### src/rtl/mux4_rr_arbiter_pkg.sv
// Shared definitions for the 4-way round-robin mux arbiter.
// The optional grant timeout is selected with the MUX_ARB_TIMEOUT_EN macro.
package mux_arb_pkg;

    localparam int NUM_REQ    = 4;
    localparam int SEL_W      = 2;
    localparam int HOLD_CNT_W = 8;

    typedef enum logic {
        IDLE  = 1'b0,
        GRANT = 1'b1
    } arb_state_t;

endpackage

### src/rtl/mux4_rr_arbiter_rr_pick.sv
// Rotating priority encoder: finds the first set request bit scanning
// upward from the pointer position, wrapping modulo NUM_REQ.
module rr_pick
    import mux_arb_pkg::*;
(
    input  logic [NUM_REQ-1:0] req,
    input  logic [SEL_W-1:0]   ptr,
    output logic               any,
    output logic [SEL_W-1:0]   idx,
    output logic [NUM_REQ-1:0] onehot
);

    // Scan from the farthest offset back to the pointer so the closest hit wins
    always_comb begin
        logic [SEL_W-1:0] cand;
        any    = 1'b0;
        idx    = ptr;
        onehot = '0;
        cand   = ptr;
        for (int i = NUM_REQ - 1; i >= 0; i--) begin
            cand = ptr + SEL_W'(i);
            if (req[cand]) begin
                any = 1'b1;
                idx = cand;
            end
        end
        if (any) begin
            onehot = NUM_REQ'(1) << idx;
        end
    end

endmodule

### src/rtl/mux4_rr_arbiter.sv
// Round-robin arbiter that owns the select of a 4:1 mux. It holds a grant
// until the owner signals done, withdraws its request, or (when built with
// MUX_ARB_TIMEOUT_EN) has held the mux for MAX_HOLD cycles, then hands over
// to the next requester without an idle cycle.
module mux4_rr_arbiter
    import mux_arb_pkg::*;
#(
    parameter int MAX_HOLD = 8
) (
    input  logic               clk,
    input  logic               rst,
    input  logic [NUM_REQ-1:0] req,
    input  logic               done,
    output logic [NUM_REQ-1:0] gnt,
    output logic [SEL_W-1:0]   sel,
    output logic               busy
);

    arb_state_t         state_q, state_d;
    logic [NUM_REQ-1:0] gnt_q, gnt_d;
    logic [SEL_W-1:0]   sel_q, sel_d;
    logic [SEL_W-1:0]   ptr_q, ptr_d;

    logic               timeoutHit;
    logic               releaseNow;
    logic [SEL_W-1:0]   pickPtr;
    logic               pickAny;
    logic [SEL_W-1:0]   pickIdx;
    logic [NUM_REQ-1:0] pickOnehot;

`ifdef MUX_ARB_TIMEOUT_EN
    logic [HOLD_CNT_W-1:0] holdCnt_q, holdCnt_d;

    assign timeoutHit = (holdCnt_q == HOLD_CNT_W'(MAX_HOLD - 1));

    // Count cycles of the current grant, restarting on every new grant and saturating
    always_comb begin
        holdCnt_d = holdCnt_q;
        if (state_q == IDLE || releaseNow) begin
            holdCnt_d = '0;
        end else if (holdCnt_q != '1) begin
            holdCnt_d = holdCnt_q + 1'b1;
        end
    end

    // Hold counter register
    always_ff @(posedge clk) begin
        if (rst) begin
            holdCnt_q <= '0;
        end else begin
            holdCnt_q <= holdCnt_d;
        end
    end
`else
    logic [HOLD_CNT_W-1:0] unused_maxHold;

    assign unused_maxHold = HOLD_CNT_W'(MAX_HOLD);
    assign timeoutHit     = 1'b0;
`endif

    // Decide whether the current owner gives up the mux this cycle and where the next scan starts
    always_comb begin
        releaseNow = (state_q == GRANT) && (done || !req[sel_q] || timeoutHit);
        pickPtr    = releaseNow ? sel_q + SEL_W'(1) : ptr_q;
    end

    rr_pick u_pick (
        .req    (req),
        .ptr    (pickPtr),
        .any    (pickAny),
        .idx    (pickIdx),
        .onehot (pickOnehot)
    );

    // Next-state logic: grant from idle, or hand over on release
    always_comb begin
        state_d = state_q;
        gnt_d   = gnt_q;
        sel_d   = sel_q;
        ptr_d   = ptr_q;
        case (state_q)
            IDLE: begin
                if (pickAny) begin
                    state_d = GRANT;
                    gnt_d   = pickOnehot;
                    sel_d   = pickIdx;
                end
            end
            GRANT: begin
                if (releaseNow) begin
                    ptr_d = pickPtr;
                    if (pickAny) begin
                        gnt_d = pickOnehot;
                        sel_d = pickIdx;
                    end else begin
                        state_d = IDLE;
                        gnt_d   = '0;
                    end
                end
            end
            default: begin
                state_d = IDLE;
                gnt_d   = '0;
            end
        endcase
    end

    // Arbiter state registers
    always_ff @(posedge clk) begin
        if (rst) begin
            state_q <= IDLE;
            gnt_q   <= '0;
            sel_q   <= '0;
            ptr_q   <= '0;
        end else begin
            state_q <= state_d;
            gnt_q   <= gnt_d;
            sel_q   <= sel_d;
            ptr_q   <= ptr_d;
        end
    end

    assign gnt  = gnt_q;
    assign sel  = sel_q;
    assign busy = (state_q == GRANT);

endmodule

### config.mk
export PLATFORM = ihp-sg13g2
export DESIGN_NAME = mux4_rr_arbiter
export DESIGN_NICKNAME = d
export VERILOG_FILES = /design/src/rtl/mux4_rr_arbiter_pkg.sv /design/src/rtl/mux4_rr_arbiter_rr_pick.sv /design/src/rtl/mux4_rr_arbiter.sv
export SDC_FILE = /design/constraint.sdc
export NUM_CORES = 1
export LEC_CHECK = 0
export BUFFER_PORTS_ARGS = -buffer_cell sg13g2_buf_2
export CORE_AREA = 20 20 83 86
export DETAILED_ROUTE_END_ITERATION = 10
export DIE_AREA = 0 0 103 106
export SKIP_LAST_GASP = 1
export SYNTH_ARGS = -nofsm -noshare
export SYNTH_HDL_FRONTEND = slang
export SYNTH_SLANG_ARGS = --single-unit
### constraint.sdc
create_clock -name clk -period 1.8 [get_ports clk]
set_input_delay 0.09 -clock clk [delete_from_list [all_inputs] [get_ports clk]]
set_output_delay 0.09 -clock clk [all_outputs]
set_load 0.05 [all_outputs]
==> results of run 1 <==
-- per-layer routing --
metal / up-vias / wire (um)
Metal1: 304 / -
Metal2: 256 / 1108
Metal3: 15 / 833
Metal4: 0 / 42
Metal5: - / 0
-- Yosys cell counts --
library cell  number  area (um2)
nand4_1            1       10.89
nor4_1             2       21.77
and3_2             1       12.70
nand3b_1           1       12.70
and4_1             1       14.52
or3_1              1       12.70
o21ai_1            7       63.50
a21oi_1            5       45.36
nor2b_1            3       27.22
nand2b_2           1       14.52
dfrbpq_1           9       440.9
a22oi_1            3       32.55
a221oi_1           1       14.52
a21o_1             2       25.40
nand2b_1           4       36.29
nor2_1            10       72.58
inv_1              6       32.66
mux2_1             2       36.29
nor3_1             1       9.072
mux2_2             2       39.92
or4_1              1       14.52
nand2_1            8       58.06
tiehi              1       7.258
-- final timing paths --
kind / from / end / slack (ns) / cells after the start
min: rst / ptr_q[1]$_SDFFE_PP0P_ / 0.09 / 2
max: sel[1]$_SDFFE_PP0P_ / gnt[3]$_SDFFE_PP0P_ / 0.42 / 7
max reg2reg: sel[1]$_SDFFE_PP0P_ / gnt[3]$_SDFFE_PP0P_ / 0.42 / 7
min reg2reg: gnt[3]$_SDFFE_PP0P_ / gnt[3]$_SDFFE_PP0P_ / 0.29 / 2
-- flip-flops by register name (all words and copies together) (netlist names) --
| name | count |
|---|---|
| ptr_q | 2 |
| busy | 1 |
| sel | 2 |
| gnt | 4 |
-- layout make-up --
cell class | count | area (um2)
Fill cell | 260 | 2509
Clock inverter | 1 | 5.443
Inverter | 6 | 32.66
Clock buffer | 3 | 27.22
Sequential cell | 9 | 440.9
Tie cell | 9 | 65.32
Multi-Input combinational cell | 57 | 575.2
Timing Repair Buffer | 13 | 117.9
-- power by group through the flow --
stage	sequential, mW	clock, mW	combinational (mW)
finish	0.312	0.0782	0.136
global route	0.314	0.0912	0.147
CTS	0.313	0.0818	0.137
detailed placement	0.317	0	0.136
global placement	0.315	0	0.135
floorplan	0.343	0	0.0700
-- through the flow --
step | cell area, um2 | utilization, % | worst slack [ns] | instances | hold WS [ns]
global placement | 1232 | 32.64 | 0.4887 | 94 | 0.2633
detailed placement | 1232 | 32.64 | 0.4161 | 94 | 0.2605
CTS | 1265 | 33.51 | 0.3966 | 98 | 0.08241
finish | 1265 | 33.51 | 0.4172 | 98 | 0.08593
floorplan | 1114 | - | 0.3839 | 81 | 0.1459
global route | 1265 | 33.51 | 0.3009 | 98 | 0.07703
-- logic make-up after synthesis --
logic type             Yosys count  share of synthesized area (%)
AND/OR/NAND/NOR                 35                          30.07
AO/OA/AOI/OAI                   18                          17.17
flip-flops                       9                          41.76
buffers and inverters            6                          3.093
multiplexers                     4                          7.217
other                            1                         0.6874
==> metrics.cfg, run 1 <==
[global_routing]
busiest_layer=Metal2
grt_first_pass_wirelength_um=3276
metal4_usage_pct=0
grtUsageTotal_pct=2.697
grt_max_degree=9
antenna_found_initial=0
grt_pass1_vias=568
overflow=0
use_metal3_pct=4.049
gr-usage-metal2_pct=7.218

[timing]
finalMaxSlewViolations=0
rsz0062_at_grt=no
period_needed_ns=1.383
final.setup_skew_ns=0.002258
tightest_slew_ns=0.3968
slew_headroom_pct=84.17
fmax_ghz=0.7232
setup_viol=0
fin_crit_sh_pct=76.82
fanout_violations=0
finalHoldViolations=0
totalNegativeSetupSlack_ns=0

[pwr]
cellLeakagePower_nw=159.5
internal-power_mw=0.3884
ir_drop_mv=1.819
powerDensity_mw_per_mm2=416.3
pwr-share-clk_pct=14.9
total_power_mw=0.5264
seqPwrFrac_pct=59.2
switching_power_mw=0.1378
comb_power_share_pct=25.9
switching_share_pct=26.18

[critical_path]
start_kind=flop
slowest_delay_ns=0.26
crit_type=flop to flop
critical-path-top-delay-family=simple AND/OR/NAND/NOR gates
path_cells=mux2_2 > a22oi_1 > nand2b_1 > a22oi_1 > or4_1 > nand2b_2 > o21ai_1
cp_common_cell=a22oi_1
critPathRequiredTime_ns=1.83
cp.buffers_inverters=0
critical-path-slowest-cell=dfrbpq_1
end_kind=flop
arrival_ns=1.42
cp_max_fo=6

[detailed_routing]
wire_per_inst_um=20.24
num_vias=575
dr.first_iter.drc_count=48
route.antenna.remaining_nets=0
drt_pass1_iterations=4
remaining_drc_errors=0
drt_wl_total_um=1984
via_per_inst=5.867

[clock_tree]
holdBufCountCts=0
cts_tree=built
post_cts_resized=0
cts_setup_buffers=0
htreeDepth=1
cts_buffers=3
cts_root_buffer=buf_2
cts_sinks=9
clk_path_buf_depth=2
path_clk_slew_ns=0.05
insertion_delay_ns=0.16

[place]
post-dp-hpwl_um=1639
routabilityCongestion=0.4759
io_buffers=13

[die]
start_util_pct=27.98
core_mm2=0.003774
num_io_pins=14
tap_cells=0
die-area_mm2=0.01092
fp-row-count=16
dieWidth_um=103
die_h_um=106

[flow_run]
maxCapViolCount=0

[min_path]
min_path_type=input port to flop

[cells_and_area]
layout.nets=106
diodes=0
final_common_cell=buf_2
final_layout_size_suffix_gt1_share_pct=20.41
area_delta_synth_final_pct=19.76
mostFrequentLayoutCells=16 x buf_2, 10 x nor2_1, 9 x dfrbpq_1, 9 x tiehi, 8 x nand2_1

[logic_synthesis]
ys_ff_latch=9
syn_inst=73
ys_seq_area_share_pct=41.76
synth_area_per_cell_um2=14.47
synth_area_mm2=0.001056
ys_warn_count=1
ys_types=23

[status]
status=completed

No activity file was read; power rests on OpenSTA's default activity.
==> run 2: changes to the inputs <==
ABC_AREA = 1   (was unset)
clock period = 1.3 ns   (was 1.8 ns; I/O delays follow)
==> run 2 against run 1 <==
Effect of this change: the flow now finishes with violations (setup timing); first-iteration DRC count is 21% higher; flip-flop and latch count stayed put; wire length is 42% higher; total power grew to 3.3 times the previous value; worst hold slack worse by 0.0028 ns; cell count is 78% higher; fmax is 9.1% lower; sequential share of layout area is 11 points lower; register-to-register slack worse by 0.64 ns; via count is 47% higher; critical path type unchanged; critical endpoint is now gnt[1]$_SDFFE_PP0P_.
==> metrics.cfg, run 2 <==
[status]
status=complete, but fails checks
violations=setup timing

[place]
io_buffers=13  ; unchanged
place_area_mm2=0.001736  ; +41%
post-dp-hpwl_um=2236  ; +36%
pre_cts_ws_ns=-0.2166  ; -0.6327 ns
routabilityCongestion=0.4909  ; +3.2%

[critical_path]
critical-path-top-delay-family=simple AND/OR/NAND/NOR gates
r2r_start=sel[0]$_SDFFE_PP0P_
critPathRequiredTime_ns=1.34  ; -0.49 ns
cp.depth=15  ; +8
slowest_delay_ns=0.22  ; -0.04 ns
r2r_end=gnt[1]$_SDFFE_PP0P_
arrival_ns=1.56  ; +0.14 ns
cp_common_cell=nand2_2
r2r_slack_ns=-0.22  ; -0.64 ns
end_kind=flop
path_cells=nor2_2 > nor2b_2 > nand2_2 > nand2_2 > nand2_2 > nand2_2 > nand2_2 > nand2_2 > nand2_1 > nand3_1 > nand2_1 > nand2_1 > nor3_2 > nand3_1 > a21oi_1
cp.buffers_inverters=0  ; unchanged
crit_type=flop to flop
reg2regPathDepth=15  ; +8
start_kind=flop
cp_max_fo=7  ; +1
critical-path-slowest-cell=dfrbpq_2
crit_start=sel[0]$_SDFFE_PP0P_

[detailed_routing]
route.antenna.remaining_nets=0  ; unchanged
drt_wl_total_um=2826  ; +42%
drt_pass1_iterations=4  ; unchanged
dr.first_iter.drc_count=58  ; +21%
wire_per_inst_um=16.24  ; -20%
via_per_inst=4.862  ; -17%
num_vias=846  ; +47%
remaining_drc_errors=0  ; unchanged

[die]
start_util_pct=35.67  ; +7.7 points
die-area_mm2=0.01092  ; unchanged
die_h_um=106  ; unchanged
core_mm2=0.003774  ; unchanged
fp-row-count=16  ; unchanged
num_io_pins=14  ; unchanged
tap_cells=0  ; unchanged
dieWidth_um=103  ; unchanged

[cells_and_area]
layout.nets=182  ; +72%
largest_reg_flops=4  ; unchanged
utilization_pct=49.18  ; +16 points
final_common_cell=buf_1
mostFrequentLayoutCells=36 x buf_1, 23 x nand2_1, 17 x nand2_2, 17 x buf_2, 15 x nand3_1
fillers=258  ; -0.77%
design_area_mm2=0.001856  ; +47%
diodes=0  ; unchanged
final_layout_size_suffix_gt1_share_pct=31.61  ; +11 points
area_delta_synth_final_pct=37.87

[timing]
finalMaxSlewViolations=0  ; unchanged
final.setup_skew_ns=0.0003052  ; -0.001953 ns
tightest_slew_ns=0.2313  ; -0.1656 ns
period_needed_ns=1.522  ; +0.1388 ns
finalHoldViolations=0  ; unchanged
fmax_ghz=0.6572  ; -9.1%
fanout_violations=0  ; unchanged
slew_headroom_pct=90.78  ; +6.6 points
hold_ws_ns=0.08317  ; -0.002764 ns
setup_viol=6  ; +6
worst_slack_ns=-0.2216  ; -0.6388 ns
rsz0062_at_grt=yes
fin_crit_sh_pct=117.0  ; +40 points

[clock_tree]
path_clk_slew_ns=0.06  ; about the same
insertion_delay_ns=0.16  ; about the same
cts_buffers=3  ; unchanged
cts_root_buffer=buf_2
cts_sinks=9  ; unchanged
clk_path_buf_depth=2  ; unchanged
holdBufCountCts=0  ; unchanged
htreeDepth=1  ; unchanged
cts_tree=built

[flow_run]
maxCapViolCount=0  ; unchanged

[global_routing]
busiest_layer=Metal2
grtUsageTotal_pct=3.824  ; +1.1 points
gr-usage-metal2_pct=10.34  ; +3.1 points
grt_max_degree=9  ; unchanged
grt_pass1_vias=876  ; +54%
grt_first_pass_wirelength_um=4802  ; +47%
use_metal3_pct=5.662  ; +1.6 points
metal4_usage_pct=0  ; unchanged
overflow=0  ; unchanged
antenna_found_initial=0  ; unchanged

[logic_synthesis]
syn_inst=112  ; +53%
synth_area_mm2=0.001346  ; +27%
ys_top_cells_by_area=dfrbpq_1 33%, nand2_1 14%, nand2_2 11%
ys_ff_latch=9  ; unchanged
synth_top_area_share_pct=32.75  ; -9.0 points
yosys.area.top_type=dfrbpq_1
synth_area_per_cell_um2=12.02  ; -17%
synth_common_cells=26 x nand2_1, 15 x nand3_1, 14 x nand2_2, 9 x dfrbpq_1
ys_warn_count=1  ; unchanged
ys_seq_area_share_pct=32.75  ; -9.0 points
synthMostInstantiatedCell=nand2_1
ys.flop_type=dfrbpq_1
ys_types=17  ; -26%

[min_path]
min_from=rst
min_path_type=input port to flop
holdPathStages=2  ; unchanged
min_to=gnt[3]$_SDFFE_PP0P_

[pwr]
ir_drop_mv=26.73  ; +1400%
total_power_mw=1.719  ; +230%
cellLeakagePower_nw=122.5  ; -23%
powerDensity_mw_per_mm2=925.9  ; +120%

[run 2: logic make-up after synthesis]
| logic type | count (synthesis) | share of synthesized area (%) |
|---|---|---|
| DFF | 9 | 32.75 |
| xor gates and xnor gates | 2 | 2.156 |
| and+or+nand+nor | 77 | 51.35 |
| buffers and inverters | 11 | 5.121 |
| AOI/OAI and AO/OA | 12 | 8.086 |
| other | 1 | 0.5391 |
[run 2: per-stage QoR]
| step | instances | setup TNS (ns) |
|---|---|---|
| 2_1_floorplan | 120 | -0.7766 |
| 3_3_place_gp | 162 | -0.8327 |
| 3_5_place_dp | 162 | -1.120 |
| 4_1_cts | 170 | -1.132 |
| 5_1_grt | 174 | -2.248 |
| 6_report | 174 | -1.186 |
[run 2: final cells by class]
cell class	instances	area [um2]	area share [%]
clock buffer	3	27.22	1.466
clock inverter	1	5.443	0.2933
inverter	11	68.95	3.715
multi-input combinational	91	856.4	46.14
sequential	9	444.5	23.95
tie	9	65.32	3.519
timing repair buffer	50	388.3	20.92
[run 2: power by group]
| part | switching (mW) | internal [mW] |
|---|---|---|
| Combinational | 0.631 | 0.420 |
| Clock | 0.0661 | 0.0483 |
| Sequential | 0.0443 | 0.509 |
[run 2: what timing repair did]
action | CTS | global route
resized for setup | 6 | 1
setup buffers | 4 | 4
cloned | 0 | 0
pin swaps | 4 | 0
endpoints found under the setup margin | 6 | 6
[run 2: worst max-delay path by stage]
stage | to | slack, ns
6_report | gnt[1]$_SDFFE_PP0P_ | -0.22
3_5_place_dp | gnt[3]$_SDFFE_PP0P_ | -0.22
5_1_grt | gnt[1]$_SDFFE_PP0P_ | -0.40
3_3_place_gp | gnt[2]$_SDFFE_PP0P_ | -0.17
4_1_cts | gnt[3]$_SDFFE_PP0P_ | -0.20
2_1_floorplan | gnt[0]$_SDFFE_PP0P_ | -0.17
[run 2: layer usage]
| metal | share of wire, % | wire length (um) |
|---|---|---|
| Metal2 | 59 | 1657 |
| Metal3 | 41 | 1168 |
| Metal4 | 0.035 | 1 |
| Metal5 | 0 | 0 |
==> run 3: changes to the inputs <==
MAX_ROUTING_LAYER = Metal4   (was unset)
==> run 3 against run 2 <==
Effect of this change: the run still ends with setup timing unresolved; worst hold slack about the same; non-clock buffer count unchanged; fmax about the same; global-route usage increased by 1.5 points; critical path type unchanged.
==> metrics.cfg, run 3 (synthesized netlist as in run 2, its figures left out) <==
[status]
status=complete, but fails checks
violations=setup timing

[timing]
period_needed_ns=1.521  ; -0.0002380 ns
finalMaxSlewViolations=0  ; unchanged
fin_crit_sh_pct=117.0  ; about the same
setup_viol=6  ; unchanged
hold_ws_ns=0.08277  ; -0.0004016 ns
totalNegativeSetupSlack_ns=-1.228  ; -0.04193 ns
slew_headroom_pct=90.89  ; +0.12 points
rsz0062_at_grt=yes
worst_slack_ns=-0.2214  ; +0.0002380 ns
final.setup_skew_ns=0.0003166  ; +0.00001138 ns
fmax_ghz=0.6573  ; about the same
tightest_slew_ns=0.2284  ; -0.002886 ns
finalHoldViolations=0  ; unchanged
fanout_violations=0  ; unchanged

[global_routing]
overflow=0  ; unchanged
grt_pass1_vias=890  ; +1.6%
grtUsageTotal_pct=5.374  ; +1.5 points
antenna_found_initial=0  ; unchanged
grt_max_degree=9  ; unchanged
grt_first_pass_wirelength_um=4802  ; unchanged

[pwr]
internal-power_mw=0.9774  ; about the same
powerDensity_mw_per_mm2=926.6  ; about the same
cellLeakagePower_nw=122.5  ; unchanged
switching_power_mw=0.7423  ; +0.15%
comb_power_share_pct=61.2  ; about the same
switching_share_pct=43.16  ; about the same
pwr-share-clk_pct=6.6  ; about the same
ir_drop_mv=26.73  ; about the same
seqPwrFrac_pct=32.2  ; about the same

[critical_path]
cp_max_fo=7  ; unchanged
arrival_ns=1.56  ; about the same
crit_type=flop to flop
end_kind=flop
slowest_delay_ns=0.22  ; about the same
start_kind=flop
r2r_start=sel[0]$_SDFFE_PP0P_
critPathRequiredTime_ns=1.34  ; about the same
path_cells=nor2_2 > nor2b_2 > nand2_2 > nand2_2 > nand2_2 > nand2_2 > nand2_2 > nand2_2 > nand2_1 > nand3_1 > nand2_1 > nand2_1 > nor3_2 > nand3_1 > a21oi_1
critical-path-top-delay-family=simple AND/OR/NAND/NOR gates
r2r_slack_ns=-0.22  ; about the same
r2r_end=gnt[1]$_SDFFE_PP0P_
cp_common_cell=nand2_2
cp.buffers_inverters=0  ; unchanged
critical-path-slowest-cell=dfrbpq_2
reg2regPathDepth=15  ; unchanged

[place]
routabilityCongestion=0.6044  ; +23%
io_buffers=13  ; unchanged
post-dp-hpwl_um=2236  ; unchanged

[detailed_routing]
via_per_inst=4.874  ; +0.24%
drt_wl_total_um=2853  ; +0.96%
num_vias=848  ; +0.24%
route.antenna.remaining_nets=0  ; unchanged
dr.first_iter.drc_count=55  ; -5.2%
remaining_drc_errors=0  ; unchanged
wire_per_inst_um=16.40  ; +0.96%
drt_pass1_iterations=4  ; unchanged

[cells_and_area]
utilization_pct=49.18  ; unchanged
mostFrequentLayoutCells=36 x buf_1, 23 x nand2_1, 17 x nand2_2, 17 x buf_2, 15 x nand3_1
diodes=0  ; unchanged
final_layout_size_suffix_gt1_share_pct=31.61  ; unchanged
fillers=258  ; unchanged
largest_reg_flops=4  ; unchanged
area_delta_synth_final_pct=37.87  ; unchanged
layout.nets=182  ; unchanged
final_common_cell=buf_1

[clock_tree]
cts_tree=built
path_clk_slew_ns=0.06  ; about the same
cts_buffers=3  ; unchanged
cts_root_buffer=buf_2
htreeDepth=1  ; unchanged
cts_sinks=9  ; unchanged
clk_path_buf_depth=2  ; unchanged
insertion_delay_ns=0.16  ; about the same

[min_path]
min_from=rst
min_to=gnt[3]$_SDFFE_PP0P_
holdPathStages=2  ; unchanged
min_path_type=input port to flop

[die]
tap_cells=0  ; unchanged
num_io_pins=14  ; unchanged
core_mm2=0.003774  ; unchanged
dieWidth_um=103  ; unchanged
start_util_pct=35.67  ; unchanged
die_h_um=106  ; unchanged
die-area_mm2=0.01092  ; unchanged
fp-row-count=16  ; unchanged

[flow_run]
maxCapViolCount=0  ; unchanged

-- run 3: cell counts in the layout (fill, tap and decap cells not counted) --
No cell type changed its count.
-- run 3: per-stage QoR --
step	instance area (um2)	power, mW	instances	worst slack [ns]
global route	1856	1.852	174	-0.4067
finish	1856	1.720	174	-0.2214
detailed placement	1736	1.534	162	-0.2166
floorplan	1408	1.245	120	-0.1651
global placement	1736	1.514	162	-0.1673
CTS	1822	1.697	170	-0.2010
-- run 3: metal layers --
| layer | share of wire [%] | vias to the layer above | global-route usage, % | wire length, um |
|---|---|---|---|---|
| Metal5 | 0 | - | - | 0 |
| Metal4 | 1.5 | 0 | 0 | 44 |
| Metal3 | 41 | 8 | 5.662 | 1181 |
| Metal2 | 57 | 359 | 10.34 | 1627 |
| Metal1 | - | 481 | - | - |
-- run 3: power by group through the flow --
stage               logic, mW  clock network, mW  registers (mW)
floorplan               0.552                  0           0.693
global placement        0.956                  0           0.558
detailed placement      0.972                  0           0.562
CTS                      1.03              0.114           0.555
global route             1.17              0.125           0.561
finish                   1.05              0.113           0.554
-- run 3: cell type report --
cell class,instances,area [um2],area share (%)
multi-input combinational,91,856.4,46.14
tie,9,65.32,3.519
sequential,9,444.5,23.95
clock inverter,1,5.443,0.2933
clock buffer,3,27.22,1.466
inverter,11,68.95,3.715
timing repair buffer,50,388.3,20.92
-- run 3: how the worst max path moves through the flow --
| stage | startpoint | to | slack (ns) | cells after the start |
|---|---|---|---|---|
| finish | sel[0]$_SDFFE_PP0P_ | gnt[1]$_SDFFE_PP0P_ | -0.22 | 15 |
| detailed placement | sel[0]$_SDFFE_PP0P_ | gnt[3]$_SDFFE_PP0P_ | -0.22 | 16 |
| global placement | sel[0]$_SDFFE_PP0P_ | gnt[2]$_SDFFE_PP0P_ | -0.17 | 16 |
| CTS | sel[0]$_SDFFE_PP0P_ | gnt[3]$_SDFFE_PP0P_ | -0.20 | 16 |
| floorplan | sel[0]$_SDFFE_PP0P_ | gnt[0]$_SDFFE_PP0P_ | -0.17 | 16 |
| global route | sel[0]$_SDFFE_PP0P_ | gnt[1]$_SDFFE_PP0P_ | -0.41 | 16 |
-- run 3: what timing repair did --
action | 4_1_cts | 5_1_grt
hold endpoints to repair | 0 | 0
resized for setup | 6 | 1
pin swaps | 4 | 0
setup buffers | 4 | 4
setup endpoints to repair | 6 | 6
hold buffers | 0 | 0
